### config.mk
export PLATFORM = asap7
export DESIGN_NAME = wb_sharedbus
export DESIGN_NICKNAME = d
export VERILOG_FILES = /design/src/rtl/wb_sharedbus.sv
export SDC_FILE = /design/constraint.sdc
export NUM_CORES = 1
export LEC_CHECK = 0
export ABC_AREA = 1
export BUFFER_PORTS_ARGS = -buffer_cell BUFx2_ASAP7_75t_R
export CORE_AREA = 1.5 1.5 24.9 25.1
export CORNER = BC
export DETAILED_ROUTE_END_ITERATION = 10
export DIE_AREA = 0 0 26.4 26.6
export PLACE_DENSITY = 0.55
export SLEW_MARGIN = 20
export SYNTH_ARGS = -nofsm -noshare
export SYNTH_HDL_FRONTEND = slang
export SYNTH_SLANG_ARGS = --single-unit
### constraint.sdc
# times in ps, capacitances in fF
create_clock -name sys_clk -period 590 [get_ports sys_clk]
set_input_delay 88.5 -clock sys_clk [delete_from_list [all_inputs] [get_ports sys_clk]]
set_output_delay 88.5 -clock sys_clk [all_outputs]
set_load 5 [all_outputs]
### src/rtl/wb_sharedbus.sv
// Shared-bus Wishbone interconnect: NM masters share one bus to NS slaves.
// Round-robin registered arbitration, address decode, and decode/timeout bus errors.
module wb_sharedbus #(
  parameter int                     NM       = 6,
  parameter int                     NS       = 6,
  parameter int                     S_ADDR_W = 3,
  parameter logic [NS*S_ADDR_W-1:0] S_ADDR   = {3'b110, 3'b101, 3'b100, 3'b010, 3'b001, 3'b000},
  parameter int                     TIMEOUT  = 255
) (
  input  logic             sys_clk,
  input  logic             sys_rst,
  input  logic [NM*32-1:0] m_adr_i,
  input  logic [NM*32-1:0] m_dat_i,
  input  logic [NM*4-1:0]  m_sel_i,
  input  logic [NM*3-1:0]  m_cti_i,
  input  logic [NM-1:0]    m_we_i,
  input  logic [NM-1:0]    m_cyc_i,
  input  logic [NM-1:0]    m_stb_i,
  output logic [31:0]      m_dat_o,
  output logic [NM-1:0]    m_ack_o,
  output logic [NM-1:0]    m_err_o,
  output logic [31:0]      s_adr_o,
  output logic [31:0]      s_dat_o,
  output logic [3:0]       s_sel_o,
  output logic [2:0]       s_cti_o,
  output logic             s_we_o,
  output logic [NS-1:0]    s_cyc_o,
  output logic [NS-1:0]    s_stb_o,
  input  logic [NS*32-1:0] s_dat_i,
  input  logic [NS-1:0]    s_ack_i,
  output logic [NM-1:0]    grant_o
);

  localparam int MW     = (NM > 1) ? $clog2(NM) : 1;
  localparam int SW     = (NS > 1) ? $clog2(NS) : 1;
  localparam int CW_RAW = $clog2(TIMEOUT + 1);
  localparam int CW     = (CW_RAW < 8) ? 8 : ((CW_RAW > 16) ? 16 : CW_RAW);
  localparam int unsigned NMU = NM;
  localparam int unsigned NSU = NS;

  typedef enum logic {IDLE, OWNED} state_t;

  state_t          state_q, state_d;
  logic [MW-1:0]   last_q, last_d;   // doubles as the current owner while OWNED
  logic [CW-1:0]   cnt_q, cnt_d;
  logic            derr_q, derr_d;
  logic            derr_done_q, derr_done_d;

  logic            owned, own_cyc, own_stb;
  logic            cand_found;
  logic [MW-1:0]   cand;
  logic            hit;
  logic [SW-1:0]   hit_idx;
  logic [NS-1:0]   hit_vec;
  logic [NM-1:0]   own_onehot;
  logic            ack_own, to_err, err_own, same_grant;

  assign owned      = (state_q == OWNED);
  assign own_cyc    = owned & m_cyc_i[last_q];
  assign own_stb    = own_cyc & m_stb_i[last_q];
  assign own_onehot = NM'(1) << last_q;

  assign s_adr_o = owned ? m_adr_i[last_q*32 +: 32] : '0;
  assign s_dat_o = owned ? m_dat_i[last_q*32 +: 32] : '0;
  assign s_sel_o = owned ? m_sel_i[last_q*4 +: 4]   : '0;
  assign s_cti_o = owned ? m_cti_i[last_q*3 +: 3]   : '0;
  assign s_we_o  = owned & m_we_i[last_q];

  // Search starts just after the last owner so every requester gets a turn.
  always_comb begin
    cand_found = 1'b0;
    cand       = '0;
    for (int unsigned i = 1; i <= NMU; i++) begin
      if (!cand_found && m_cyc_i[(32'(last_q) + i) % NMU]) begin
        cand_found = 1'b1;
        cand       = MW'((32'(last_q) + i) % NMU);
      end
    end
  end

  always_comb begin
    hit     = 1'b0;
    hit_idx = '0;
    for (int unsigned k = 0; k < NSU; k++) begin
      if (owned && !hit && (s_adr_o[31 -: S_ADDR_W] == S_ADDR[k*S_ADDR_W +: S_ADDR_W])) begin
        hit     = 1'b1;
        hit_idx = SW'(k);
      end
    end
  end

  assign hit_vec = hit ? (NS'(1) << hit_idx) : '0;
  assign s_cyc_o = own_cyc ? hit_vec : '0;
  assign s_stb_o = own_stb ? hit_vec : '0;
  assign m_dat_o = hit ? s_dat_i[hit_idx*32 +: 32] : '0;

  assign ack_own = own_cyc & hit & s_ack_i[hit_idx];
  assign to_err  = (TIMEOUT != 0) && own_stb && (cnt_q == CW'(TIMEOUT)) && !ack_own;
  assign err_own = (derr_q | to_err) & ~ack_own;

  assign grant_o = owned   ? own_onehot : '0;
  assign m_ack_o = ack_own ? own_onehot : '0;
  assign m_err_o = err_own ? own_onehot : '0;

  always_comb begin
    state_d = state_q;
    last_d  = last_q;
    case (state_q)
      IDLE: begin
        if (cand_found) begin
          state_d = OWNED;
          last_d  = cand;
        end
      end
      OWNED: begin
        if (!m_cyc_i[last_q]) begin
          if (cand_found) last_d = cand;
          else            state_d = IDLE;
        end
      end
      default: state_d = IDLE;
    endcase

    same_grant = owned && (state_d == OWNED) && (last_d == last_q);

    if (!same_grant || !own_stb || ack_own || err_own || (TIMEOUT == 0)) cnt_d = '0;
    else                                                               cnt_d = cnt_q + 1'b1;

    // Decode error fires once per strobe assertion; the done flag blocks repeats.
    derr_d      = same_grant & own_stb & ~hit & ~derr_q & ~derr_done_q;
    derr_done_d = same_grant & own_stb & (derr_done_q | derr_q);
  end

  always_ff @(posedge sys_clk) begin
    if (sys_rst) begin
      state_q     <= IDLE;
      last_q      <= MW'(NM - 1);
      cnt_q       <= '0;
      derr_q      <= 1'b0;
      derr_done_q <= 1'b0;
    end else begin
      state_q     <= state_d;
      last_q      <= last_d;
      cnt_q       <= cnt_d;
      derr_q      <= derr_d;
      derr_done_q <= derr_done_d;
    end
  end

endmodule

Word level (Yosys, flattened, before mapping). Index checks and enable logic that the tools add are counted.

Add/sub/neg operators: 7. Multiply operators: 1. Div/mod/pow operators: 6. Magnitude comparators: 8. Eq/ne operators: 7. Shifts and indexed selects: 7. Mux-type cells: 60. Bitwise gates (word level): 18. Reduce and logical (&&, ||, !) cells: 38.

Operators with widths (count): 192-bit by 9-bit indexed part select with 32-bit output (3); 32-bit by 4-bit < comparator with 1-bit output (second input constant) (6); 32-bit by 3-bit remainder unit with 32-bit output (second input constant) (6); 32-bit 2-to-1 mux (3); 3-bit 2-to-1 mux (13); 6-bit 2-to-1 mux (6); 1-bit binary-select mux with 3-bit select (10); 1-bit 2-to-1 mux (25); 24-bit by 6-bit indexed part select with 4-bit output (1); 1-bit logical AND (20); 18-bit by 6-bit indexed part select with 3-bit output (1); 1-bit zero test (13); 3-bit by 3-bit adder with 4-bit output (second input constant) (3); 1-bit by 3-bit << shifter with 6-bit output (first input constant) (2); 1-bit AND (11); 3-bit equality test (second input constant) (3); 3-bit by 2-bit adder with 4-bit output (second input constant) (2); 8-bit by 1-bit adder with 8-bit output (second input constant) (1); 8-bit equality test (second input constant) (1); 3-bit by 4-bit < comparator with 1-bit output (second input constant) (2); 3-bit case mux with 2 select lines (1); 3-bit by 2-bit multiplier with 5-bit output (second input constant) (1); 1-bit inverter (5); 3-bit by 1-bit adder with 4-bit output (second input constant) (1); other kinds (9) (12).

Flip-flop bits (word level): 14. Input port bits: 644. Output and inout bits: 134.

Depth between registers and ports, before layout. Gate-level depths: netlist (run 1).

Depth in word-level cells: 34. Mapped depth: 17. Gate-level depth less buffers: 15.

Worst setup path before layout (run 1). No wires, ideal clock.

Kind: input-to-output. From: in m_adr_i[189]. To: out m_err_o[0]. Arrival time: 317.6 ps. Required time: 501.5 ps. Slack: 183.9 ps. Stages on the path: 17. Path buffers: 3. Cell sequence: INVx1 -> NOR2x1 -> INVx1 -> AOI21x1 -> NAND2x1 -> NAND2x1 -> INVx1 -> NAND2x2 -> INVx4 -> NAND2x2 -> AND2x4 -> BUFx6f -> OR3x1 -> AOI21x1 -> BUFx6f -> BUFx12f -> NOR3x1.

Word-level cells in the longest chain between the ends: 33. Elaborated cells on any way between the ends: 45. Those cells by class: eq/ne: 5; shift: 1; mux: 15; bitwise: 5; reduce/logical: 19.

Ends and longest elaborated chain: from (decl) (line 12) `input logic [NM*32-1:0] m_adr_i,`; 192-bit by 9-bit indexed part select with 32-bit output * (line 63) `assign s_adr_o = owned ? m_adr_i[last_q*32 +: 32] : '0;`; 32-bit 2-to-1 mux * (line 63); 3-bit zero test (line 85) `if (owned && !hit && (s_adr_o[31 -: S_ADDR_W] == S_ADDR[k*S_ADDR_W +: S_ADDR_W])) begin`; 1-bit logical AND (line 85); 1-bit 2-to-1 mux (line 85); 1-bit zero test (line 85); 1-bit logical AND (2 in series) (line 85); 1-bit 2-to-1 mux (line 85); [... 16 more ...]; 1-bit binary-select mux with 3-bit select (line 97) `assign ack_own = own_cyc & hit & s_ack_i[hit_idx];`; 1-bit 2-to-1 mux (implied by the code) (line 97); 1-bit AND * (line 97); 1-bit zero test (line 98) `assign to_err = (TIMEOUT != 0) && own_stb && (cnt_q == CW'(TIMEOUT)) && !ack_own;`; 1-bit logical AND (line 98); 1-bit bitwise OR (line 99) `assign err_own = (derr_q | to_err) & ~ack_own;`; 1-bit AND * (line 99); 6-bit 2-to-1 mux * (line 103) `assign m_err_o = err_own ? own_onehot : '0;`; to (decl) (line 21) `output logic [NM-1:0] m_err_o,`.

Every way passes the cells marked *; elsewhere a longest branch is shown, timed or not. The select of a mux whose other input is x is not followed.

Final worst setup path (run 1).
From: reg last_q[0]. To: out m_dat_o[0].

Word-level cells in the longest chain between the ends: 27. Elaborated cells on any way between the ends: 37. Those cells by class: eq/ne: 5; shift: 2; mux: 13; reduce/logical: 17.

Ends and longest elaborated chain: from (decl) (line 44) `logic [MW-1:0] last_q, last_d;`; from (signal assigned) (line 137) `last_q <= MW'(NM - 1);`; from (signal assigned) (line 143) `last_q <= last_d;`; 192-bit by 9-bit indexed part select with 32-bit output * (line 63); 32-bit 2-to-1 mux * (line 63); 3-bit zero test (line 85); 1-bit logical AND (line 85); 1-bit 2-to-1 mux (line 85); 1-bit zero test (line 85); 1-bit logical AND (2 in series) (line 85); 1-bit 2-to-1 mux (line 85); [... 8 more ...]; 1-bit zero test (line 85); 1-bit logical AND (2 in series) (line 85); 1-bit 2-to-1 mux (line 85); 1-bit zero test (line 85); 1-bit logical AND (2 in series) (line 85); 3-bit 2-to-1 mux (line 85); 192-bit by 9-bit indexed part select with 32-bit output (line 95) `assign m_dat_o = hit ? s_dat_i[hit_idx*32 +: 32] : '0;`; 32-bit 2-to-1 mux * (line 95); to (decl) (line 19) `output logic [31:0] m_dat_o,`.

Every way passes the cells marked *; elsewhere a longest branch is shown, timed or not.

==> results of run 1 <==
## logic make-up after synthesis
kind of cell	synth area share [%]
AOI/OAI and AO/OA	63.47
buffers and inverters	13.75
and+or+nand+nor	18.24
DFF	3.679
xor gates and xnor gates	0.8673
## final cells by class
cell class | instances | share of cell area (%)
inverter | 119 | 3.259
clock buffer | 4 | 0.3845
timing repair buffer | 805 | 35.98
multi-input combinational | 802 | 54.91
sequential | 14 | 2.464
tap | 172 | 3.006
## routing by layer
layer	routed length, um	track usage (%)
M3	3054	21.70
M2	1912	19.07
M4	1254	7.996
M5	853	7.676
M6	18	0.2706
M7	0	0
## placed cells by master (no fill, tap or decap), drive strengths merged, types with 9 or more instances in the layout
master	count
OA21	104
AO32	139
NAND3	9
INV	119
BUF	809
NOR3	19
AOI21	118
OAI21	154
DFFHQN	14
AND2	59
NOR2	46
AO221	69
NAND2	53
## flip-flops by register name (all words and copies together) (netlist names)
name,cells
derr_q,1
derr_done_q,1
cnt_q,8
owned,1
last_q,3
## report_power, final
group	switching (uW)	internal, uW
combinational	1360	839
sequential	26.1	45.7
clock	13.8	27.1
total	1400	912
## per-stage QoR
stage / power [uW] / utilization, % / worst slack, ps
finish: 2309 / 30.73 / 27.35
global route: 2394 / 30.73 / 13.88
CTS: 2300 / 30.61 / 37.99
detailed placement: 2259 / 30.50 / 75.90
global placement: 2246 / 30.50 / 81.92
floorplan: 1832 / - / 183.9
## how the worst max path moves through the flow
stage,to,from,slack (ps)
final,m_dat_o[0],last_q[0],27
after floorplan,m_err_o[0],m_adr_i[189],184
after CTS,m_dat_o[0],last_q[0],38
after global routing,m_dat_o[20],last_q[0],14
after global placement,m_dat_o[0],m_adr_i[189],82
after detailed placement,m_dat_o[0],last_q[0],76
==> flow_summary.yaml, run 1 <==
critical_path:
  r2r_end: "cnt_q[6]"
  critical_path.cell_chain: "BUFx6f -> NOR2x1 -> INVx1 -> AOI21x1 -> NAND2x1 -> NAND2x1 -> INVx1 -> NAND2x2 -> INVx4 -> NOR2x2 -> INVx3 -> BUFx6f -> OA21x2 -> OAI21x1 -> AOI21x1 -> BUFx2"
  critPathLaunchType: "flop"
  worst_r2r_path_depth: 15
  worstSetupPathType: "flop to output port"
  critical_path.slowest_cell: "DFFHQNx2_ASAP7_75t_R"
  timing.critical_path.arrival_ps: 474
  critical_path.endpoint_type: "output port"
  max_stage_delay_ps: 70
  timing.critical_path.required_ps: 501
  crit_cells: 16
  critical_path.n_buffers_inverters: 7
  reg2reg_slack_ps: 187
  cpLargestDelayFamily: "buffers and inverters"
  rr_startpoint: "last_q[0]"
  path_max_fanout: 42
power_and_ir_drop:
  power.static_leakage_uw: 0.09679
  cellPowerDensity_nw_per_um2: 13840
  vdd_ir_drop_max_uv: 3923
yosys:
  postSynthCellCount: 1054
  yosys-top-cells-area: "OAI21x1_ASAP7_75t_R (16%), AO32x1_ASAP7_75t_R (15%), AOI21x1_ASAP7_75t_R (12%)"
  syn_area_per_cell_um2: 0.1053
  asyncSetResetFlopFracSynth_pct: 0
  synth_top_area_share_pct: 16.19
  syn_area_um2: 111.0
  synth_warnings: 1
  ys.flop_type: "DFFHQNx1_ASAP7_75t_R"
  ys_seq_elements: 14
  count_of_cell_types_in_the_netlist: 39
  most_instantiated_cells_after_synthesis: "OAI21x1_ASAP7_75t_R (154), AO32x1_ASAP7_75t_R (139), AOI21x1_ASAP7_75t_R (118)"
  synth_fp_nets: 1698
  synth_largest_area_cell: "OAI21x1_ASAP7_75t_R"
  yosys.cell_count.top_type: "OAI21x1_ASAP7_75t_R"
  synth.yosys.seq_area_share_pct: 3.679
timing:
  final_max_slew_viol_count: 0
  period_minus_slack_ps: 562.7
  clock.fmax_ghz: 1.777
  timing.slew.headroom_pct: 16.85
  setup-violations-final: 0
  finalHoldWorstSlack_ps: 38.82
  finalCritPeriodShare_pct: 95.37
  setup-tns-final_ps: 0
  tightestPinTransition_ps: 266.1
  rsz0062_at_grt: "no"
  timing.clock.skew_ps: 1.450
  final_hold_viol_count: 0
place:
  dp_cells: 1910
  buffer_ports.inserted: 777
  place.gp.congestion: 0.6695
  placement.cell_area_um2: 165.6
  place_hpwl_mm: 6.125
hold_path:
  hold_depth: 1
  hold_path.class: "flop to flop"
  hold_path_end: "derr_q"
  hp-start: "derr_done_q"
global_routing:
  largest_net_degree_at_the_start_of_global_routing: 97
  groute.usage.overall_pct: 11.42
  grt_overflow: 0
  grt_pass1_wl_mm: 9.647
  via_count_of_the_first_global_routing_pass: 13990
routing:
  detail_route.vias_per_cell: 7.865
  drt-wirelength-per-cell_um: 3.702
  firstDrtPassIters: 5
  routed_wirelength_mm: 7.093
  total_vias_in_the_final_route: 15070
  route.antenna.remaining_nets: 0
  drc: 0
  drt_iter0_markers: 427
cells_and_area:
  filler_cells_inserted: 2674
  layout.area.seq_um2: 4.112
  antenna_cells: 0
  areaGrowthSynthToFinish_pct: 50.38
  post_route_cells_drive_above_1_share_pct: 57.63
  finish.instance_area_um2: 166.9
  multiInputGateArea_um2: 91.62
  num-nets-final: 2389
  final_cells: 1916
flow_run:
  max-cap-violations: 0
floorplanning:
  core-area_um2: 542.9
  rows: 86
  floorplan.die_area_um2: 702.2
  start_util_pct: 20.44
  die_y_um: 26.60
  ios: 778
  die-width_um: 26.40
clocking:
  max-clock-path-buffers: 2
  clock_latency_ps: 34
  htree_levels: 1
  clock_buffer_count_from_cts: 3
  ctsResizeCount: 0
  tritoncts: "built"
  cts_hold_buf: 0
  ctsRootBufferMaster: "BUFx8_ASAP7_75t_R"
  cts_sinks: 14
  clkTransAtPathRegs_ps: 11
  postCtsSetupRepairBufs: 0
status:
  run_status: "completed"
No activity file was read; power rests on OpenSTA's default activity.
==> run 2: changes to the inputs <==
CORE_AREA = 1 1 25.8 26   (was 1.5 1.5 24.9 25.1)
DIE_AREA = 0 0 26.8 27   (was 0 0 26.4 26.6)
PLACE_DENSITY = 0.51   (was 0.55)
==> run 2 against run 1 <==
Register-to-register slack lost 48 ps. Combinational power is essentially flat. Non-clock buffer count shrank 1. Count of clock-buffer cells in the layout is the same. Critical path type unchanged. Sequential power shrank 2%.
==> flow_summary.yaml, run 2 (synthesis results as in run 1) <==
clocking:
  clock_latency_ps: 34
  tritoncts: "built"
  postCtsSetupRepairBufs: 0
  cts_sinks: 14
  clock_buffer_count_from_cts: 3
  max-clock-path-buffers: 2
  ctsResizeCount: 0
  ctsRootBufferMaster: "BUFx8_ASAP7_75t_R"
  htree_levels: 1
  cts_hold_buf: 0
  clkTransAtPathRegs_ps: 10
floorplanning:
  start_util_pct: 18.06
  floorplan.die_area_um2: 723.6
  rows: 92
  die-width_um: 26.80
  core-area_um2: 614.3
  ios: 778
  die_y_um: 27
routing:
  total_vias_in_the_final_route: 14640
  m3_wirelength_mm: 2.985
  firstDrtPassIters: 7
  detail_route.vias_per_cell: 7.597
  route.layer.m2.wl_mm: 1.959
  drt_iter0_markers: 453
  route.antenna.remaining_nets: 0
  drc: 0
  routed_wirelength_mm: 6.617
  drt-wirelength-per-cell_um: 3.434
  wire_length_on_m4_mm: 1.055
critical_path:
  timing.critical_path.required_ps: 501
  rr_startpoint: "last_q[0]"
  worstSetupStartpoint: "last_q[0]"
  reg2reg_slack_ps: 140
  max_stage_delay_ps: 77
  critPathLaunchType: "flop"
  critical_path.endpoint_type: "output port"
  worst_r2r_path_depth: 14
  worstSetupPathType: "flop to output port"
  timing.critical_path.arrival_ps: 454
  path_max_fanout: 32
  r2r_end: "last_q[1]"
  critical_path.slowest_cell: "DFFHQNx2_ASAP7_75t_R"
  critical_path.cell_chain: "INVx3 -> NAND2x1 -> AOI21x1 -> OAI21x1 -> NAND2x1 -> INVx1 -> NAND2x2 -> INVx4 -> NAND2x2 -> AND2x4 -> INVx2 -> OA21x2 -> OAI21x1 -> AOI21x1 -> BUFx2"
flow_run:
  max-cap-violations: 0
power_and_ir_drop:
  internal_power_uw: 916.0
  p_sw_share_pct: 60.45
  combinationalPowerShare_pct: 95.2
  power.net_switching_uw: 1400
  power.static_leakage_uw: 0.09649
  vdd_ir_drop_max_uv: 4149
  clkPwrFrac_pct: 1.7
  p_seq_share_pct: 3.0
  cellPowerDensity_nw_per_um2: 13870
cells_and_area:
  finish.instance_area_um2: 167.0
  mostFrequentLayoutCell: "BUFx2_ASAP7_75t_R"
  layout_common_cells: "BUFx2_ASAP7_75t_R (777), OAI21x1_ASAP7_75t_R (154), AO32x1_ASAP7_75t_R (139)"
  antenna_cells: 0
  largest_register_ffs: 8
  filler_cells_inserted: 2961
  biggest_regs: "cnt_q (8), last_q (3)"
  num-nets-final: 2388
  largest-register: "cnt_q"
  areaGrowthSynthToFinish_pct: 50.51
  post_route_cells_drive_above_1_share_pct: 57.60
global_routing:
  largest_net_degree_at_the_start_of_global_routing: 91
  grt_pass1_wl_mm: 9.222
  groute.usage.overall_pct: 10.48
  grt_overflow: 0
  via_count_of_the_first_global_routing_pass: 13990
timing:
  rsz0062_at_grt: "no"
  timing.slew.headroom_pct: 24.87
  period_minus_slack_ps: 542.2
  tightestPinTransition_ps: 240.4
  setup-tns-final_ps: 0
  clock.fmax_ghz: 1.844
  setup-violations-final: 0
  finalCritPeriodShare_pct: 91.90
  final_max_slew_viol_count: 0
  timing.clock.skew_ps: 0.8944
  final_hold_viol_count: 0
hold_path:
  hold_path.class: "flop to flop"
  hold_depth: 1
  hp-start: "derr_done_q"
  hold_path_end: "derr_q"
place:
  place.gp.congestion: 0.6240
  placement.cell_area_um2: 165.7
  place_hpwl_mm: 5.689
  buffer_ports.inserted: 777
status:
  run_status: "completed"
run 2: how the worst max path moves through the flow:
stage                     slack [ps]         end
after floorplan                  184  m_err_o[0]
after global placement            98  m_ack_o[2]
after detailed placement          95  m_ack_o[2]
after CTS                         56  m_ack_o[1]
after global routing              31  m_dat_o[8]
final                             48  m_dat_o[9]
run 2: through the flow:
stage               power (uW)  hold WS, ps  utilization (%)  instances  setup WS, ps
finish                    2316        38.15            27.18       1927         47.81
global route              2402        39.86            27.18       1927         31.39
CTS                       2299        38.32            27.08       1925         56.34
detailed placement        2257        37.88            26.97       1921         94.60
global placement          2247        37.72            26.97       1921         98.20
floorplan                 1832        36.66                -       1054         183.9
run 2: worst max-delay path, delay by kind of cell (launching register included):
family,cells,cell delay [ps]
AOI/OAI and AO/OA,5,73
buffers and inverters,5,137
DFF,1,77
and+or+nand+nor,5,100
run 2: per-layer routing:
metal	up-vias	track usage, %	part of all wire [%]
M3	1516	20.80	45
M5	0	5.513	9.3
M6	0	0	0
M7	-	0	0
M1	5367	-	-
M4	412	6.557	16
M2	7345	18.68	30
run 2: power groups by stage:
stage	clock [uW]	sequential (uW)	combinational, uW
after CTS	40.3	70.6	2190
after global routing	41.3	71.5	2290
after floorplan	0	49.7	1780
after global placement	0	71.2	2180
final	40.1	70.4	2210
after detailed placement	0	71.5	2190
run 2: cell type report:
| class | instances | area [um^2] | share of cell area, % |
|---|---|---|---|
| Clock buffer | 4 | 0.6415 | 0.3841 |
| Inverter | 119 | 5.438 | 3.257 |
| Multi-Input combinational cell | 802 | 91.62 | 54.86 |
| Sequential cell | 14 | 4.112 | 2.462 |
| Tap cell | 184 | 5.365 | 3.213 |
| Timing Repair Buffer | 804 | 59.82 | 35.82 |
==> run 3: changes to the inputs <==
CELL_PAD_IN_SITES_DETAIL_PLACEMENT = 1   (was not set)
CELL_PAD_IN_SITES_GLOBAL_PLACEMENT = 1   (was not set)
CORE_AREA = 1 1 25.5 25.7   (was 1 1 25.8 26)
DIE_AREA = 0 0 26.5 26.7   (was 0 0 26.8 27)
PLACE_DENSITY = 0.67   (was 0.51)
==> run 3 against run 2 <==
Sequential power grew 5.0%. Setup slack lost 25 ps. Largest power group unchanged. Clock skew shrank 0.48 ps.
==> flow_summary.yaml, run 3 (synthesis results as in run 1) <==
timing:
  timing.clock.skew_ps: 0.4165
  setup-violations-final: 0
  period_minus_slack_ps: 567.2
  finalCritPeriodShare_pct: 96.13
  final_max_slew_viol_count: 0
  finalHoldWorstSlack_ps: 39.14
  timing.slew.headroom_pct: 15.64
  setup-tns-final_ps: 0
  rsz0062_at_grt: "no"
  tightestPinTransition_ps: 270.0
  clock.fmax_ghz: 1.763
  final_hold_viol_count: 0
  fin_ws_ps: 22.85
critical_path:
  worst_r2r_path_depth: 14
  timing.critical_path.arrival_ps: 479
  critical_path.slowest_cell: "DFFHQNx1_ASAP7_75t_R"
  critical_path.cell_chain: "BUFx3 -> INVx2 -> AOI21x1 -> OAI21x1 -> NAND2x1 -> INVx1 -> NAND2x2 -> INVx4 -> NOR2x2 -> BUFx6f -> OAI21x1 -> AOI21x1 -> OAI21x1 -> AOI21x1 -> BUFx2"
  path_max_fanout: 55
  reg2reg_slack_ps: 203
  rr_startpoint: "last_q[1]"
  worstSetupPathType: "flop to output port"
  timing.critical_path.required_ps: 501
  max_stage_delay_ps: 71
  critical_path.endpoint_type: "output port"
  critPathLaunchType: "flop"
  r2r_end: "cnt_q[0]"
cells_and_area:
  antenna_cells: 0
  post_route_cells_drive_above_1_share_pct: 57.53
  largest-register: "cnt_q"
  mostFrequentLayoutCell: "BUFx2_ASAP7_75t_R"
  biggest_regs: "cnt_q (8), last_q (3)"
  num-nets-final: 2385
  layout_common_cells: "BUFx2_ASAP7_75t_R (777), OAI21x1_ASAP7_75t_R (154), AO32x1_ASAP7_75t_R (139)"
  filler_cells_inserted: 3662
  final_cells: 1922
  largest_register_ffs: 8
  finish.instance_area_um2: 166.7
  areaGrowthSynthToFinish_pct: 50.28
clocking:
  clkTransAtPathRegs_ps: 9
  htree_levels: 1
  clock_buffer_count_from_cts: 3
  tritoncts: "built"
  ctsRootBufferMaster: "BUFx8_ASAP7_75t_R"
  cts_sinks: 14
  cts_hold_buf: 0
  postCtsSetupRepairBufs: 0
  clock_latency_ps: 33
  ctsResizeCount: 0
  max-clock-path-buffers: 2
routing:
  routed_wirelength_mm: 6.952
  drt-wirelength-per-cell_um: 3.617
  route.antenna.remaining_nets: 0
  detail_route.vias_per_cell: 7.631
  drt_iter0_markers: 355
  drc: 0
  firstDrtPassIters: 4
  total_vias_in_the_final_route: 14670
global_routing:
  via_count_of_the_first_global_routing_pass: 14320
  grt_pass1_wl_mm: 9.573
  groute.usage.overall_pct: 11.28
  largest_net_degree_at_the_start_of_global_routing: 114
  grt_overflow: 0
floorplanning:
  start_util_pct: 18.46
  core-area_um2: 601.0
  rows: 91
  die-width_um: 26.50
  floorplan.die_area_um2: 707.6
  ios: 778
  die_y_um: 26.70
hold_path:
  hold_path_end: "derr_q"
  hold_depth: 1
  hold_path.class: "flop to flop"
  hp-start: "derr_q"
place:
  dp_cells: 1916
  pre_cts_slack_ps: 72.29
  place_hpwl_mm: 6.019
  place.gp.congestion: 0.6222
  buffer_ports.inserted: 777
  placement.cell_area_um2: 165.5
status:
  run_status: "completed"
power_and_ir_drop:
  vdd_ir_drop_max_uv: 3584
  power.static_leakage_uw: 0.09642
  cellPowerDensity_nw_per_um2: 13980
flow_run:
  max-cap-violations: 0
==> run 3: changes by cell type in the layout (fill, tap and decap cells not counted) <==
cell                change
BUFx6f_ASAP7_75t_R      +1
BUFx3_ASAP7_75t_R       -4
==> run 3: cell type report <==
type | count | area [um^2] | area share [%]
flip-flops and latches | 14 | 4.112 | 2.466
clock buffers | 4 | 0.6415 | 0.3847
repair buffers | 801 | 59.62 | 35.76
well taps | 182 | 5.307 | 3.183
multi-input cells | 802 | 91.62 | 54.95
inverters | 119 | 5.438 | 3.262
==> run 3: how the worst max path moves through the flow <==
stage	start	slack [ps]	cells past startpoint	to
floorplan	m_adr_i[189]	184	17	m_err_o[0]
global placement	m_adr_i[189]	76	18	m_dat_o[20]
global route	last_q[1]	8	15	m_dat_o[10]
detailed placement	last_q[1]	72	16	m_dat_o[20]
CTS	last_q[1]	35	16	m_dat_o[20]
finish	last_q[1]	23	15	m_dat_o[6]
==> run 3: routing by layer <==
metal,vias to the layer above,routed length (um),share of wire [%],global-route usage [%]
M4,427,1149,17,7.860
M3,1353,3033,44,21.65
M7,-,0,0,0
M1,5361,-,-,-
M5,4,703,10,6.351
M2,7522,2063,30,19.85
M6,0,2,0.029,0
==> run 3: report_power, final <==
group	total [uW]	switching [uW]	internal, uW
Clock	39.7	12.7	27.0
Sequential	73.9	28.2	45.7
Combinational	2220	1360	862
Total	2330	1400	935
==> run 3: worst max-delay path, delay by kind of cell (launching register included) <==
kind / cells / cell delay (ps)
AND/OR/NAND/NOR: 3 / 63
buffers and inverters: 6 / 137
flip-flops: 1 / 71
AO/OA/AOI/OAI: 6 / 98
==> run 3: through the flow <==
stage / util [%] / power (uW)
2_1_floorplan: - / 1832
3_3_place_gp: 27.53 / 2265
3_5_place_dp: 27.53 / 2280
4_1_cts: 27.64 / 2321
5_1_grt: 27.74 / 2423
6_report: 27.74 / 2331
